### config.mk
export PLATFORM = asap7
export DESIGN_NAME = aer_event_fifo_flat
export DESIGN_NICKNAME = d
export VERILOG_FILES = /design/src/rtl/lib_arbiter_pkg.sv /design/src/rtl/aer_event_fifo_if.sv /design/src/rtl/aer_fifo_mem.sv /design/src/rtl/aer_event_fifo.sv /design/src/flat_wrapper.sv
export SDC_FILE = /design/constraint.sdc
export NUM_CORES = 1
export LEC_CHECK = 0
export ABC_AREA = 1
export BUFFER_PORTS_ARGS = -buffer_cell BUFx2_ASAP7_75t_R
export CORE_UTILIZATION = 50
export CORNER = TC
export DETAILED_ROUTE_END_ITERATION = 8
export HOLD_SLACK_MARGIN = 2.0
export PLACE_DENSITY = 0.65
export REMOVE_ABC_BUFFERS = 1
export SYNTH_ARGS = -nofsm -noshare
export SYNTH_HDL_FRONTEND = slang
export SYNTH_SLANG_ARGS = --single-unit
### constraint.sdc
# times in ps, capacitances in fF
create_clock -name clk_i -period 580 [get_ports clk_i]
set_clock_uncertainty 5 [all_clocks]
set_input_delay 29 -clock clk_i [delete_from_list [all_inputs] [get_ports clk_i]]
set_output_delay 29 -clock clk_i [all_outputs]
set_load 10 [all_outputs]
### src/rtl/lib_arbiter_pkg.sv
`default_nettype none
// ============================================================================
//  Module      : lib_arbiter_pkg
//  Description : Shared definitions for the pixel arbitration hierarchy.
//                Defines the address-event word layout (x, y, timestamp,
//                polarity), its total WIDTH, and the default sizing of the
//                event output FIFO.
//  Revision    : 1.0 - initial release
// ============================================================================
package lib_arbiter_pkg;

    // Event word field widths
    localparam int X_W   = 8;
    localparam int Y_W   = 8;
    localparam int TS_W  = 15;
    localparam int POL_W = 1;

    // Total encoded event word width
    localparam int WIDTH = X_W + Y_W + TS_W + POL_W;

    // Output FIFO defaults
    localparam int AER_FIFO_DEPTH = 16;
    localparam int AER_AFULL_TH   = 12;
    localparam int AER_DROP_CNT_W = 16;

    // Event word layout, MSB first: y, x, timestamp, polarity
    typedef struct packed {
        logic [Y_W-1:0]  y;
        logic [X_W-1:0]  x;
        logic [TS_W-1:0] ts;
        logic            pol;
    } aer_event_t;

    // Builds an encoded event word from its fields
    function automatic logic [WIDTH-1:0] aer_pack(
        input logic [Y_W-1:0]  y,
        input logic [X_W-1:0]  x,
        input logic [TS_W-1:0] ts,
        input logic            pol
    );
        aer_event_t ev;
        ev.y   = y;
        ev.x   = x;
        ev.ts  = ts;
        ev.pol = pol;
        return ev;
    endfunction

endpackage : lib_arbiter_pkg
`default_nettype wire

### src/rtl/aer_event_fifo_if.sv
`default_nettype none
// ============================================================================
//  Module      : aer_event_fifo_if
//  Description : Handshake bundle of the AER event FIFO.
//                Write side : evt_valid_i / evt_data_i in, evt_ready_o status.
//                Read side  : out_valid_o / out_data_o out, out_ready_i in.
//                Modport slave is the FIFO; modport master is the
//                producer/consumer environment.
//  Revision    : 1.0 - initial release
// ============================================================================
interface aer_event_fifo_if
    import lib_arbiter_pkg::*;
#(
    parameter int DATA_W = WIDTH
);
    logic              evt_valid_i;
    logic [DATA_W-1:0] evt_data_i;
    logic              evt_ready_o;
    logic              out_valid_o;
    logic [DATA_W-1:0] out_data_o;
    logic              out_ready_i;

    modport slave (
        input  evt_valid_i,
        input  evt_data_i,
        output evt_ready_o,
        output out_valid_o,
        output out_data_o,
        input  out_ready_i
    );

    modport master (
        output evt_valid_i,
        output evt_data_i,
        input  evt_ready_o,
        input  out_valid_o,
        input  out_data_o,
        output out_ready_i
    );

endinterface : aer_event_fifo_if
`default_nettype wire

### src/rtl/aer_fifo_mem.sv
`default_nettype none
// ============================================================================
//  Module      : aer_fifo_mem
//  Description : DEPTH x DATA_W register array storage for the event FIFO.
//                One synchronous write port, one combinational read port.
//                Contents are not reset; the FIFO masks the read data while
//                it is empty.
//  Ports       : clk_i      - clock
//                wr_en_i    - write strobe
//                wr_addr_i  - write address
//                wr_data_i  - write data
//                rd_addr_i  - read address
//                rd_data_o  - read data (combinational)
//  Revision    : 1.0 - initial release
// ============================================================================
module aer_fifo_mem #(
    parameter int DATA_W = 32,
    parameter int DEPTH  = 16
) (
    input  wire logic                     clk_i,
    input  wire logic                     wr_en_i,
    input  wire logic [$clog2(DEPTH)-1:0] wr_addr_i,
    input  wire logic [DATA_W-1:0]        wr_data_i,
    input  wire logic [$clog2(DEPTH)-1:0] rd_addr_i,
    output logic      [DATA_W-1:0]        rd_data_o
);

    logic [DATA_W-1:0] r_mem [DEPTH];

    always_ff @(posedge clk_i) begin
        if (wr_en_i) begin
            r_mem[wr_addr_i] <= wr_data_i;
        end
    end

    assign rd_data_o = r_mem[rd_addr_i];

endmodule : aer_fifo_mem
`default_nettype wire

### src/rtl/aer_event_fifo.sv
`default_nettype none
// ============================================================================
//  Module      : aer_event_fifo
//  Description : First-word-fall-through circular FIFO buffering address
//                events leaving the arbitration hierarchy. The hierarchy
//                cannot be stalled: an event arriving while the FIFO is full
//                (and no read frees a slot in the same cycle) is dropped,
//                counted in a saturating counter and flagged in a sticky
//                overflow bit.
//  Ports       : clk_i         - clock
//                reset_i       - asynchronous active-low reset
//                bus           - event write / readout handshake (slave)
//                almost_full_o - registered level >= AFULL_TH
//                level_o       - registered number of stored entries
//                drop_cnt_o    - saturating dropped-event count
//                overflow_o    - sticky drop flag
//                clr_i         - synchronous clear of drop_cnt_o/overflow_o
//                flush_i       - synchronous empty of the FIFO
//  Revision    : 1.0 - initial release
// ============================================================================
module aer_event_fifo
    import lib_arbiter_pkg::*;
#(
    parameter int DATA_W   = WIDTH,
    parameter int DEPTH    = AER_FIFO_DEPTH,
    parameter int AFULL_TH = AER_AFULL_TH,
    parameter int CNT_W    = AER_DROP_CNT_W
) (
    input  wire logic                   clk_i,
    input  wire logic                   reset_i,
    aer_event_fifo_if.slave             bus,
    output logic                        almost_full_o,
    output logic [$clog2(DEPTH):0]      level_o,
    output logic [CNT_W-1:0]            drop_cnt_o,
    output logic                        overflow_o,
    input  wire logic                   clr_i,
    input  wire logic                   flush_i
);

    localparam int c_PTR_W = $clog2(DEPTH);
    localparam int c_LVL_W = c_PTR_W + 1;

    localparam logic [c_LVL_W-1:0] c_DEPTH_LVL = c_LVL_W'(DEPTH);
    localparam logic [c_LVL_W-1:0] c_AFULL_LVL = c_LVL_W'(AFULL_TH);
    localparam logic [c_PTR_W-1:0] c_PTR_ONE   = c_PTR_W'(1);
    localparam logic [c_LVL_W-1:0] c_LVL_ONE   = c_LVL_W'(1);
    localparam logic [CNT_W-1:0]   c_CNT_ONE   = CNT_W'(1);

    // ------------------------------------------------------------------
    // State
    // ------------------------------------------------------------------
    logic [c_PTR_W-1:0] r_wr_ptr;
    logic [c_PTR_W-1:0] r_rd_ptr;
    logic [c_LVL_W-1:0] r_level;
    logic               r_almost_full;
    logic [CNT_W-1:0]   r_drop_cnt;
    logic               r_overflow;

    // ------------------------------------------------------------------
    // Handshake decode
    // ------------------------------------------------------------------
    logic               w_out_valid;
    logic               w_not_full;
    logic               w_rd;
    logic               w_wr;
    logic               w_drop;
    logic               w_wr_commit;
    logic               w_rd_commit;
    logic [c_LVL_W-1:0] w_level_nxt;
    logic [DATA_W-1:0]  w_mem_rd_data;

    assign w_out_valid = (r_level != '0);
    assign w_not_full  = (r_level != c_DEPTH_LVL);
    assign w_rd        = w_out_valid & bus.out_ready_i;

    // A full FIFO still accepts a word when the head leaves in the same
    // cycle; the incoming word lands in the slot being vacated.
    assign w_wr        = bus.evt_valid_i & (w_not_full | w_rd);
    assign w_drop      = bus.evt_valid_i & ~w_wr;

    // Flush discards any same-cycle transfer; the drop decision above is
    // independent of flush so the statistics stay consistent.
    assign w_wr_commit = w_wr & ~flush_i;
    assign w_rd_commit = w_rd & ~flush_i;

    always_comb begin
        w_level_nxt = r_level;
        if (flush_i) begin
            w_level_nxt = '0;
        end else begin
            case ({w_wr_commit, w_rd_commit})
                2'b10:   w_level_nxt = r_level + c_LVL_ONE;
                2'b01:   w_level_nxt = r_level - c_LVL_ONE;
                default: w_level_nxt = r_level;
            endcase
        end
    end

    // ------------------------------------------------------------------
    // Pointers, level and status registers
    // ------------------------------------------------------------------
    always_ff @(posedge clk_i or negedge reset_i) begin
        if (!reset_i) begin
            r_wr_ptr      <= '0;
            r_rd_ptr      <= '0;
            r_level       <= '0;
            r_almost_full <= 1'b0;
        end else begin
            r_level       <= w_level_nxt;
            r_almost_full <= (w_level_nxt >= c_AFULL_LVL);
            if (flush_i) begin
                r_wr_ptr <= '0;
                r_rd_ptr <= '0;
            end else begin
                // DEPTH is a power of two, so natural wrap is modulo DEPTH
                if (w_wr_commit) begin
                    r_wr_ptr <= r_wr_ptr + c_PTR_ONE;
                end
                if (w_rd_commit) begin
                    r_rd_ptr <= r_rd_ptr + c_PTR_ONE;
                end
            end
        end
    end

    // ------------------------------------------------------------------
    // Drop statistics. A drop coincident with a clear is kept, so the
    // result is a count of one with the flag set.
    // ------------------------------------------------------------------
    always_ff @(posedge clk_i or negedge reset_i) begin
        if (!reset_i) begin
            r_drop_cnt <= '0;
            r_overflow <= 1'b0;
        end else if (clr_i) begin
            r_drop_cnt <= w_drop ? c_CNT_ONE : '0;
            r_overflow <= w_drop;
        end else if (w_drop) begin
            r_overflow <= 1'b1;
            if (r_drop_cnt != '1) begin
                r_drop_cnt <= r_drop_cnt + c_CNT_ONE;
            end
        end
    end

    // ------------------------------------------------------------------
    // Storage
    // ------------------------------------------------------------------
    aer_fifo_mem #(
        .DATA_W (DATA_W),
        .DEPTH  (DEPTH)
    ) u_mem (
        .clk_i     (clk_i),
        .wr_en_i   (w_wr_commit),
        .wr_addr_i (r_wr_ptr),
        .wr_data_i (bus.evt_data_i),
        .rd_addr_i (r_rd_ptr),
        .rd_data_o (w_mem_rd_data)
    );

    // ------------------------------------------------------------------
    // Outputs. Head data is masked while empty so stale memory contents
    // never appear on the bus, including right after reset.
    // ------------------------------------------------------------------
    assign bus.evt_ready_o = w_not_full;
    assign bus.out_valid_o = w_out_valid;
    assign bus.out_data_o  = w_out_valid ? w_mem_rd_data : '0;

    assign almost_full_o   = r_almost_full;
    assign level_o         = r_level;
    assign drop_cnt_o      = r_drop_cnt;
    assign overflow_o      = r_overflow;

endmodule : aer_event_fifo
`default_nettype wire

### src/flat_wrapper.sv
// flat-port wrapper written by rule: the top's interface ports become plain ports
module aer_event_fifo_flat import lib_arbiter_pkg::*;
#(
    parameter int DATA_W   = WIDTH,
    parameter int DEPTH    = AER_FIFO_DEPTH,
    parameter int AFULL_TH = AER_AFULL_TH,
    parameter int CNT_W    = AER_DROP_CNT_W
)
  (clk_i, reset_i, almost_full_o, level_o, drop_cnt_o, overflow_o, clr_i, flush_i, bus_evt_valid_i, bus_evt_data_i, bus_evt_ready_o, bus_out_valid_o, bus_out_data_o, bus_out_ready_i);
  aer_event_fifo_if #(.DATA_W(DATA_W)) bus_i ();
  input  wire logic clk_i;
  input  wire logic reset_i;
  output logic almost_full_o;
  output logic [$clog2(DEPTH):0] level_o;
  output logic [CNT_W-1:0] drop_cnt_o;
  output logic overflow_o;
  input  wire logic clr_i;
  input  wire logic flush_i;
  input wire logic [$bits(bus_i.evt_valid_i)-1:0] bus_evt_valid_i;
  input wire logic [$bits(bus_i.evt_data_i)-1:0] bus_evt_data_i;
  output wire logic [$bits(bus_i.evt_ready_o)-1:0] bus_evt_ready_o;
  output wire logic [$bits(bus_i.out_valid_o)-1:0] bus_out_valid_o;
  output wire logic [$bits(bus_i.out_data_o)-1:0] bus_out_data_o;
  input wire logic [$bits(bus_i.out_ready_i)-1:0] bus_out_ready_i;
  assign bus_i.evt_valid_i = bus_evt_valid_i;
  assign bus_i.evt_data_i = bus_evt_data_i;
  assign bus_evt_ready_o = bus_i.evt_ready_o;
  assign bus_out_valid_o = bus_i.out_valid_o;
  assign bus_out_data_o = bus_i.out_data_o;
  assign bus_i.out_ready_i = bus_out_ready_i;
  aer_event_fifo #(.DATA_W(DATA_W), .DEPTH(DEPTH), .AFULL_TH(AFULL_TH), .CNT_W(CNT_W)) u_core (.clk_i(clk_i), .reset_i(reset_i), .bus(bus_i), .almost_full_o(almost_full_o), .level_o(level_o), .drop_cnt_o(drop_cnt_o), .overflow_o(overflow_o), .clr_i(clr_i), .flush_i(flush_i));
endmodule
==> metrics.cfg, run 1 <==
[clocking]
cts_tree=done
clockRootBuffer=BUFx8
cts.htree.levels=1
cts-buffers-inserted=29
clk_pin_slew_ps=22
cts_sinks=543
cts_setup_buffers=0
clockBufferDepth=3
clock_latency_ps=103

[sta]
rsz0062_at_grt=no
hold_violations=0
fin_crit_sh_pct=97.41
worst_slack_ps=15.05
fmax_mhz=1770
fin_crit_ps=565.0
tightest_slew_ps=201.9
final-max-slew-violation-count=0
setup_viol=0
slew_headroom_pct=36.90

[setup_path]
path_buf_inv=4
cp.required_ps=546
worst_path_max_delay_cell=DFFASRHQNx1
cp_top_family=buffers and inverters
max_stage_delay_ps=84
r2r_start=u_core.level_o[2]
r2r_cells=9
worstPathCellList=BUFx3, NOR2x1, INVx3, BUFx6f, OA21x2, OA211x2, OR3x1, AOI21x1, BUFx2
r2r-end=u_core.u_mem.r_mem[12][22]
critPathKind=reg -> out
crit_arrival_ps=531
r2r_slack_ps=107
endpoint_kind=output port
startpoint_type=register
worstPathMaxFanout=40

[route]
via_per_inst=8.161
drt_iter0_markers=461
drcViolationCount=0
vias=24660
dr_wl_m4_um=609
topRoutingLayerUsed=M5
routed_wl_um=8076
m2Wirelength_um=3353
wl_per_cell_um=2.673
first_pass_iters=4
wl_m3_um=3976
antenna_left=0

[layout]
fin_util_pct=53.79
syn2layout_area_growth_pct=7.100
finalNetCount=2794
drive_above_1_share_pct=40.79
antenna_cells=0
fillers=3619
final_cell_area_um2=385.1

[synth]
synth_area_um2=359.6
avgSynthCellArea_um2=0.1361
ys_ff_latch=543
syn_inst=2643
ys_warn_count=1
ys_types=35
ys_seq_area_share_pct=44.79

[grt]
grt_use_total_pct=11.34
grt_pass1_wl_um=12220
grt_max_degree=142
grt_pass1_vias=22080
overflow=0

[floorplanning]
die_w_um=28.82
rows=99
core_area_um2=715.9
fp.dieH_um=28.82
die_area_um2=830.4
initial_utilization_pct=50.23
io_pins=95

[power]
p_leak_nw=398.1
p_per_area_nw_per_um2=7269
irDropWorstVdd_uv=4570

[placement]
place_congestion=0.5502
io_buffer_count=94
hpwl_um=4504
post-place-ws_ps=128.4
detailed_place.area_um2=363.4

[min_path]
min_to=u_core.u_mem.r_mem[7][3]
hp-class=in -> reg
hp-start=bus_evt_data_i[3]
holdPathStages=4

[job]
drv_cap=0

[run_status]
status=complete, no violations

kinds of logic (layout without fill, tap and decap cells):
| kind of cell | Yosys count | count (layout) | synth area share (%) |
|---|---|---|---|
| AO/OA/AOI/OAI | 1114 | 1114 | 31.36 |
| XOR/XNOR | 7 | 7 | 0.3122 |
| adder cells (fa/ha/maj) | 2 | 2 | 0.1135 |
| buffers and inverters | 284 | 384 | 5.583 |
| flip-flops | 543 | 543 | 44.79 |
| other | 1 | 31 | 0.01216 |
| AND/OR/NAND/NOR | 692 | 692 | 17.83 |
layout make-up:
| cell class | count | area, um^2 | area share, % |
|---|---|---|---|
| Timing Repair inverter | 1 | 0.05832 | 0.01514 |
| Tie cell | 31 | 1.356 | 0.3521 |
| Timing Repair Buffer | 281 | 22.98 | 5.967 |
| Inverter | 52 | 2.595 | 0.6739 |
| Multi-Input combinational cell | 1815 | 178.4 | 46.33 |
| Sequential cell | 543 | 161.1 | 41.82 |
| Clock inverter | 4 | 0.3645 | 0.09465 |
| Clock buffer | 46 | 11.07 | 2.873 |
| Tap cell | 248 | 7.232 | 1.878 |
worst reg2reg max path, stage delays in order (launching register included):
cell and delay [ps]:
DFFASRHQNx1 83, AND4x2 36, NAND2x2 13, OR2x2 27
AND2x4 29, AND3x1 60, NAND2x2 60, BUFx10 66
NAND2x1 53, OA21x2 25
power breakdown:
group / total [mW] / internal, mW / switching (mW)
Sequential: 1.32 / 1.25 / 0.0704
Combinational: 0.699 / 0.321 / 0.378
Clock: 0.776 / 0.395 / 0.380
sequential cells by signal (all words and copies together) (netlist names):
signal                cells
u_core.u_mem.r_mem      512
u_core.drop_cnt_o        16
u_core.level_o            5
u_core.r_rd_ptr           4
u_core.r_wr_ptr           4
u_core.almost_full_o      1
u_core.overflow_o         1
synth_stat cells:
cell type / instances / area, um^2
XOR2x2: 7 / 1.123
AND3x1: 15 / 1.312
INVx2: 8 / 0.4666
OR3x1: 54 / 4.724
AOI21x1: 37 / 4.316
OAI21x1: 21 / 2.449
INVx1: 43 / 1.881
AOI211x1: 1 / 0.1750
AND4x2: 1 / 0.1166
OA211x2: 91 / 10.61
NAND2x1: 510 / 44.61
NOR2x1: 52 / 4.549
AO221x1: 26 / 3.791
NAND3x2: 3 / 0.8748
NOR3x1: 5 / 0.8019
OR2x2: 1 / 0.08748
AND2x2: 13 / 1.137
INVx3: 1 / 0.07290
BUFx6f: 3 / 0.4374
FAx1: 2 / 0.4082
AO22x1: 1 / 0.1312
NOR2x2: 3 / 0.4374
DFFASRHQNx1: 31 / 11.75
NOR3x2: 2 / 0.5832
AO32x1: 2 / 0.2333
OA21x2: 635 / 64.81
AND2x4: 3 / 0.4374
TIEHIx1: 1 / 0.04374
BUFx4f: 2 / 0.2333
AO21x1: 300 / 26.24
DFFHQNx1: 512 / 149.3
BUFx2: 197 / 14.36
NAND2x2: 25 / 3.645
BUFx3: 30 / 2.624
NAND3x1: 5 / 0.8019
what timing repair did:
item                       4_1_cts  5_1_grt
resized for setup                0        1
setup endpoints to repair        0        7
hold endpoints to repair       567        0
hold buffers                   140        0
worst max-delay path by stage:
stage	startpoint	endpoint	slack (ps)	depth (start not counted)
floorplan	u_core.r_rd_ptr[0]	bus_out_data_o[10]	-860	7
global placement	u_core.r_rd_ptr[0]	bus_out_data_o[6]	130	9
detailed placement	u_core.r_rd_ptr[0]	bus_out_data_o[15]	128	9
CTS	u_core.r_rd_ptr[0]	bus_out_data_o[20]	16	9
global route	u_core.r_rd_ptr[1]	bus_out_data_o[15]	3	9
finish	u_core.r_rd_ptr[1]	bus_out_data_o[15]	15	9
cell usage in the layout, fill, tap and decap left out, types with 3 or more instances in the layout:
master / count
BUFx2: 239
DFFHQNx1: 512
BUFx3: 20
OA211x2: 91
BUFx6f: 23
BUFx4f: 7
NOR2x2: 3
AO21x1: 300
OR3x1: 54
AO221x1: 26
NAND2x2: 25
TIEHIx1: 31
INVx3: 6
INVx2: 11
BUFx16f: 26
BUFx8: 3
AOI21x1: 37
NAND3x2: 3
AND2x4: 3
DFFASRHQNx1: 31
NOR2x1: 52
XOR2x2: 7
AND2x2: 13
BUFx10: 9
INVx1: 37
NAND2x1: 510
OA21x2: 635
NOR3x1: 5
AND3x1: 15
NAND3x1: 5
OAI21x1: 21
stage by stage:
step / TNS [ps] / hold WS (ps) / cells / power [mW]
final: 0 / 5.158 / 3021 / 2.799
after global routing: 0 / 2.161 / 3021 / 2.868
after CTS: 0 / 2.102 / 3020 / 2.810
after detailed placement: 0 / 55.11 / 2830 / 2.036
after global placement: 0 / 55.59 / 2830 / 2.034
after floorplan: -28477 / 2.837 / 2441 / 1.921
per-layer routing:
metal  up-vias  global-route usage, %
M2       14090                  28.43
M6           0                      0
M3        1266                  23.80
M7           -                      0
M5           0                  1.317
M1        9192                      -
M4         109                  1.335
Power figures use the tool's default switching activity.
==> inputs of run 2 (changes only) <==
--- a/config.mk
+++ b/config.mk
@@ -13,6 +13,7 @@
 export HOLD_SLACK_MARGIN = 2.0
 export PLACE_DENSITY = 0.65
 export REMOVE_ABC_BUFFERS = 1
+export SETUP_SLACK_MARGIN = 40.0
 export SYNTH_ARGS = -nofsm -noshare
 export SYNTH_HDL_FRONTEND = slang
 export SYNTH_SLANG_ARGS = --single-unit
==> run 2 against run 1 <==
Combinational power increased by 1%. Via count about the same. Sequential share of layout area down 0.092 points. Non-clock buffer count is 3 higher.
==> metrics.cfg, run 2 (synthesis gave the netlist of run 1 again) <==
[run_status]
status=complete, no violations  ; unchanged

[clocking]
clock_latency_ps=103  ; about the same
cts.htree.levels=1  ; unchanged
cts_sinks=543  ; unchanged
cts_tree=done  ; unchanged
cts-buffers-inserted=29  ; unchanged
clk_pin_slew_ps=21  ; was 22 ps
clockBufferDepth=3  ; unchanged
clockRootBuffer=BUFx8  ; unchanged

[layout]
syn2layout_area_growth_pct=7.335  ; was 7.100%
regMostFlops=u_core.u_mem.r_mem  ; unchanged
fin_cells=3025  ; was 3021
final_common_cell=OA21x2  ; unchanged
finalNetCount=2798  ; was 2794
drive_above_1_share_pct=40.94  ; was 40.79%
most-common-layout-cells=OA21x2 (635), DFFHQNx1 (512), NAND2x1 (510)  ; unchanged
fillers=3615  ; was 3619
largest_reg_flops=512  ; unchanged
antenna_cells=0  ; unchanged

[power]
p_per_area_nw_per_um2=7276  ; was 7269 nW/um^2
p_leak_nw=399.9  ; was 398.1 nW
switching_power_mw=0.8310  ; was 0.8285 mW
irDropWorstVdd_uv=4836  ; was 4570 uV
pwr-share-clk_pct=27.7  ; about the same
swShare_pct=29.59  ; was 29.60%
pwr-share-seq_pct=47.1  ; was 47.3%
comb_power_share_pct=25.2  ; was 25.0%
power.internal_mw=1.977  ; was 1.970 mW

[grt]
grt_use_total_pct=11.37  ; was 11.34%
grt_max_degree=142  ; unchanged
grt_pass1_wl_um=12250  ; was 12220 um
overflow=0  ; unchanged
grt_pass1_vias=22090  ; was 22080

[setup_path]
critPathMostFrequentCell=AO21x1
worstPathMaxFanout=141  ; was 40
endpoint_kind=output port  ; unchanged
cp.required_ps=546  ; about the same
r2r_slack_ps=106  ; was 107 ps
critPathKind=reg -> out  ; unchanged
max_stage_delay_ps=67  ; was 84 ps
worstPathCellList=BUFx3, BUFx12f, AO21x1, AO21x1, OA211x2, OR3x1, AOI21x1, BUFx2  ; was BUFx3, NOR2x1, INVx3, BUFx6f, OA21x2, OA211x2, OR3x1, AOI21x1, BUFx2
startpoint_type=register  ; unchanged
crit_arrival_ps=487  ; was 531 ps
worst_path_max_delay_cell=DFFASRHQNx1  ; unchanged

[sta]
worst_slack_ps=58.97  ; was 15.05 ps
holdWs_ps=5.934  ; was 5.158 ps
tightest_slew_ps=203.8  ; was 201.9 ps
slew_headroom_pct=36.31  ; was 36.90%
rsz0062_at_grt=no  ; unchanged
final-max-slew-violation-count=0  ; unchanged
fin_crit_sh_pct=89.83  ; was 97.41%
fmax_mhz=1919  ; was 1770 MHz
setup_viol=0  ; unchanged
fin_crit_ps=521.0  ; was 565.0 ps
hold_violations=0  ; unchanged

[route]
first_pass_iters=4  ; unchanged
wl_per_cell_um=2.673  ; about the same
vias=24650  ; was 24660
drcViolationCount=0  ; unchanged
drt_iter0_markers=446  ; was 461
routed_wl_um=8087  ; was 8076 um
antenna_left=0  ; unchanged
via_per_inst=8.149  ; was 8.161

[floorplanning]
die_w_um=28.82  ; unchanged
rows=99  ; unchanged
die_area_um2=830.4  ; unchanged
core_area_um2=715.9  ; unchanged
io_pins=95  ; unchanged
fp.dieH_um=28.82  ; unchanged
initial_utilization_pct=50.23  ; unchanged

[placement]
place_inst=2830  ; unchanged
post-place-ws_ps=128.4  ; unchanged
io_buffer_count=94  ; unchanged
hpwl_um=4504  ; unchanged
place_congestion=0.5502  ; unchanged

[job]
drv_cap=0  ; unchanged

[min_path]
hp-class=in -> reg  ; unchanged

-- run 2: changes by cell type in the layout (fill, tap and decap cells not counted) --
cell and delta:
BUFx12f +1, BUFx2 -10, BUFx3 +11, BUFx6f +1, INVx2 +1, INVx3 -1, INVx5 +1, NOR2x1 -2
NOR2x2 +2
-- run 2: final cells by class --
class | instances | area, um^2 | area share, %
Tap cell | 248 | 7.232 | 1.874
Clock buffer | 46 | 11.07 | 2.867
Tie cell | 31 | 1.356 | 0.3513
Sequential cell | 543 | 161.1 | 41.73
Clock inverter | 4 | 0.3645 | 0.09444
Inverter | 52 | 2.624 | 0.6800
Timing Repair inverter | 2 | 0.1166 | 0.03022
Multi-Input combinational cell | 1815 | 178.5 | 46.26
Timing Repair Buffer | 284 | 23.62 | 6.120
-- run 2: critical path, delay by kind of cell, from the launching register on --
kind / cells / cell delay [ps]
buffers and inverters: 3 / 107
AND/OR/NAND/NOR: 1 / 30
flip-flops: 1 / 67
AO/OA/AOI/OAI: 4 / 122
-- run 2: power by group through the flow --
| stage | Clock (mW) | Sequential (mW) | Combinational (mW) |
|---|---|---|---|
| 2_1_floorplan | 0 | 1.37 | 0.554 |
| 3_3_place_gp | 0 | 1.36 | 0.672 |
| 3_5_place_dp | 0 | 1.36 | 0.675 |
| 4_1_cts | 0.784 | 1.33 | 0.703 |
| 5_1_grt | 0.812 | 1.33 | 0.736 |
| 6_report | 0.777 | 1.32 | 0.708 |
-- run 2: final timing paths --
check                                    startpoint                        end  cells past startpoint
max in group asynchronous                   reset_i         u_core.r_rd_ptr[0]                      5
setup reg to reg                  u_core.level_o[2]  u_core.u_mem.r_mem[12][5]                      9
hold / removal                    bus_evt_data_i[3]   u_core.u_mem.r_mem[7][3]                      4
min in group asynchronous                   reset_i       u_core.drop_cnt_o[7]                      5
hold reg to reg            u_core.u_mem.r_mem[9][8]   u_core.u_mem.r_mem[9][8]                      2
setup / recovery                 u_core.r_rd_ptr[0]         bus_out_data_o[14]                      8
-- run 2: through the flow --
stage,area [um^2],power [mW],TNS (ps),util [%]
global route,386.0,2.876,0,53.91
CTS,385.3,2.812,0,53.82
global placement,363.4,2.034,0,50.76
floorplan,343.2,1.921,-28477,-
detailed placement,363.4,2.036,0,50.76
finish,386.0,2.808,0,53.91
-- run 2: what timing repair did --
item                                    in CTS  in global routing
pin swaps                                    0                 13
hold buffers                               140                  0
endpoints found under the setup margin      22                 23
hold endpoints to repair                   567                  0
gates resized for setup                      1                 16
cloned                                       1                  1
setup buffers                                2                  1
-- run 2: routing by layer --
layer,track usage (%),routed length (um),part of all wire [%]
M2,28.53,3356,41
M3,23.86,3975,49
M4,1.321,617,7.6
M5,1.317,138,1.7
M6,0,0,0
M7,0,0,0
==> inputs of run 3 (changes only) <==
--- a/config.mk
+++ b/config.mk
@@ -11,6 +11,7 @@
 export CORNER = TC
 export DETAILED_ROUTE_END_ITERATION = 8
 export HOLD_SLACK_MARGIN = 2.0
+export MAX_ROUTING_LAYER = M5
 export PLACE_DENSITY = 0.65
 export REMOVE_ABC_BUFFERS = 1
 export SETUP_SLACK_MARGIN = 40.0
==> run 3 against run 2 <==
Combinational power increased by 0.7%. Fmax decreased by 4.7%. Largest cell class unchanged. Register-to-register slack improved by 3 ps.
==> metrics.cfg, run 3 (synthesis gave the netlist of run 1 again) <==
[layout]
most-common-layout-cells=OA21x2 (635), DFFHQNx1 (512), NAND2x1 (510)  ; unchanged
final_cell_area_um2=387.6  ; was 386.0 um^2
antenna_cells=0  ; unchanged
fin_util_pct=54.14  ; was 53.91%
largest_reg_flops=512  ; unchanged
regMostFlops=u_core.u_mem.r_mem  ; unchanged
syn2layout_area_growth_pct=7.801  ; was 7.335%
fin_cells=3032  ; was 3025
finalNetCount=2806  ; was 2798
final_common_cell=OA21x2  ; unchanged
drive_above_1_share_pct=41.06  ; was 40.94%

[floorplanning]
io_pins=95  ; unchanged
die_w_um=28.82  ; unchanged
rows=99  ; unchanged
core_area_um2=715.9  ; unchanged
die_area_um2=830.4  ; unchanged
initial_utilization_pct=50.23  ; unchanged
fp.dieH_um=28.82  ; unchanged

[grt]
grt_pass1_wl_um=12230  ; was 12250 um
grt_max_degree=142  ; unchanged
grt_pass1_vias=22180  ; was 22090
overflow=0  ; unchanged
grt_use_total_pct=14.74  ; was 11.37%

[power]
p_per_area_nw_per_um2=7381  ; was 7276 nW/um^2
irDropWorstVdd_uv=3555  ; was 4836 uV
p_leak_nw=402.1  ; was 399.9 nW
finalPower_mw=2.861  ; was 2.808 mW

[clocking]
clock_latency_ps=104  ; was 103 ps
cts-buffers-inserted=30  ; was 29
clk_pin_slew_ps=18  ; was 21 ps
cts_sinks=543  ; unchanged
cts.htree.levels=1  ; unchanged
cts_tree=done  ; unchanged
clockBufferDepth=3  ; unchanged
clockRootBuffer=BUFx8  ; unchanged

[setup_path]
r2r_slack_ps=109  ; was 106 ps
r2r_cells=9  ; unchanged
critPathKind=reg -> out  ; unchanged
startpoint=u_core.r_rd_ptr[0]  ; unchanged
r2r_start=u_core.level_o[2]  ; unchanged
worstPathMaxFanout=141  ; unchanged
startpoint_type=register  ; unchanged
cp.required_ps=546  ; about the same
crit_end=bus_out_data_o[0]  ; was bus_out_data_o[14]
r2r-end=u_core.u_mem.r_mem[7][1]  ; was u_core.u_mem.r_mem[12][5]
crit_arrival_ps=513  ; was 487 ps
endpoint_kind=output port  ; unchanged

[sta]
setup_viol=0  ; unchanged
setup_tns_ps=0  ; unchanged
fmax_mhz=1829  ; was 1919 MHz
slew_headroom_pct=31.52  ; was 36.31%
rsz0062_at_grt=no  ; unchanged
fin_crit_ps=546.7  ; was 521.0 ps
fin_crit_sh_pct=94.25  ; was 89.83%
tightest_slew_ps=219.1  ; was 203.8 ps
hold_violations=0  ; unchanged
final-max-slew-violation-count=0  ; unchanged

[min_path]
hp-class=in -> reg  ; unchanged
holdPathStages=6  ; was 4

[route]
wl_per_cell_um=2.635  ; was 2.673 um
routed_wl_um=7988  ; was 8087 um
vias=24590  ; was 24650
via_per_inst=8.109  ; was 8.149
drt_iter0_markers=615  ; was 446
antenna_left=0  ; unchanged
first_pass_iters=4  ; unchanged
drcViolationCount=0  ; unchanged

[job]
drv_cap=0  ; unchanged

[placement]
place_congestion=0.5960  ; was 0.5502
io_buffer_count=94  ; unchanged
detailed_place.area_um2=363.1  ; was 363.4 um^2
place_inst=2828  ; was 2830
hpwl_um=4421  ; was 4504 um

[run_status]
status=complete, no violations  ; unchanged

## run 3: cell types whose count changed in the layout (fill, tap and decap cells not counted), sizes merged
cell / change
INV: -2
CKINVDC: +1
BUF: +8
## run 3: cell type report
type	instances	area (um^2)
Timing Repair Buffer	292	24.25
Sequential cell	543	161.1
Multi-Input combinational cell	1815	178.5
Tap cell	248	7.232
Inverter	52	2.624
Timing Repair inverter	1	0.05832
Clock inverter	4	0.6561
Clock buffer	46	11.94
Fill cell	3641	328.3
Tie cell	31	1.356
## run 3: power breakdown
group | internal, mW | total, mW | switching (mW) | leakage [nW]
sequential | 1.25 | 1.32 | 0.0692 | 115
clock | 0.434 | 0.824 | 0.390 | 19.1
combinational | 0.333 | 0.713 | 0.380 | 268
total | 2.02 | 2.86 | 0.839 | 402
## run 3: layer usage
metal / global-route usage [%] / vias to the layer above / wire [um]
M7: - / - / 0
M6: - / 0 / 0
M4: 1.464 / 103 / 575
M5: 1.148 / 0 / 111
M1: - / 9215 / -
M3: 23.74 / 1114 / 3939
M2: 28.44 / 14160 / 3362
## run 3: critical path, cell delays in order (launching register included)
cell and delay (ps):
DFFASRHQNx1 79, BUFx3 34, BUFx12f 35, AO21x1 51, AO21x1 23, OA211x2 37
OR3x1 31, AOI21x1 15, BUFx2 43
## run 3: per-stage QoR
step                hold slack, ps  setup WS (ps)
floorplan                    2.837         -860.2
global placement             54.75          128.4
detailed placement           54.48          125.3
CTS                          2.014          42.76
global route                 9.679          40.24
finish                       12.71          33.33
## run 3: how the worst min path moves through the flow
stage | end | slack, ps | from
global route | u_core.overflow_o | 10 | bus_evt_valid_i
floorplan | u_core.almost_full_o | 3 | reset_i
finish | u_core.overflow_o | 13 | bus_evt_valid_i
global placement | u_core.drop_cnt_o[5] | 55 | reset_i
detailed placement | u_core.drop_cnt_o[5] | 54 | reset_i
CTS | u_core.u_mem.r_mem[4][3] | 2 | bus_evt_data_i[3]
## run 3: timing repair
action | 4_1_cts | 5_1_grt
hold endpoints to repair | 567 | 1
hold buffers | 148 | 1
pin swaps | 0 | 6
cloned | 1 | 0
setup buffers | 3 | 1
gates resized for setup | 2 | 29
setup endpoints to repair | 23 | 25
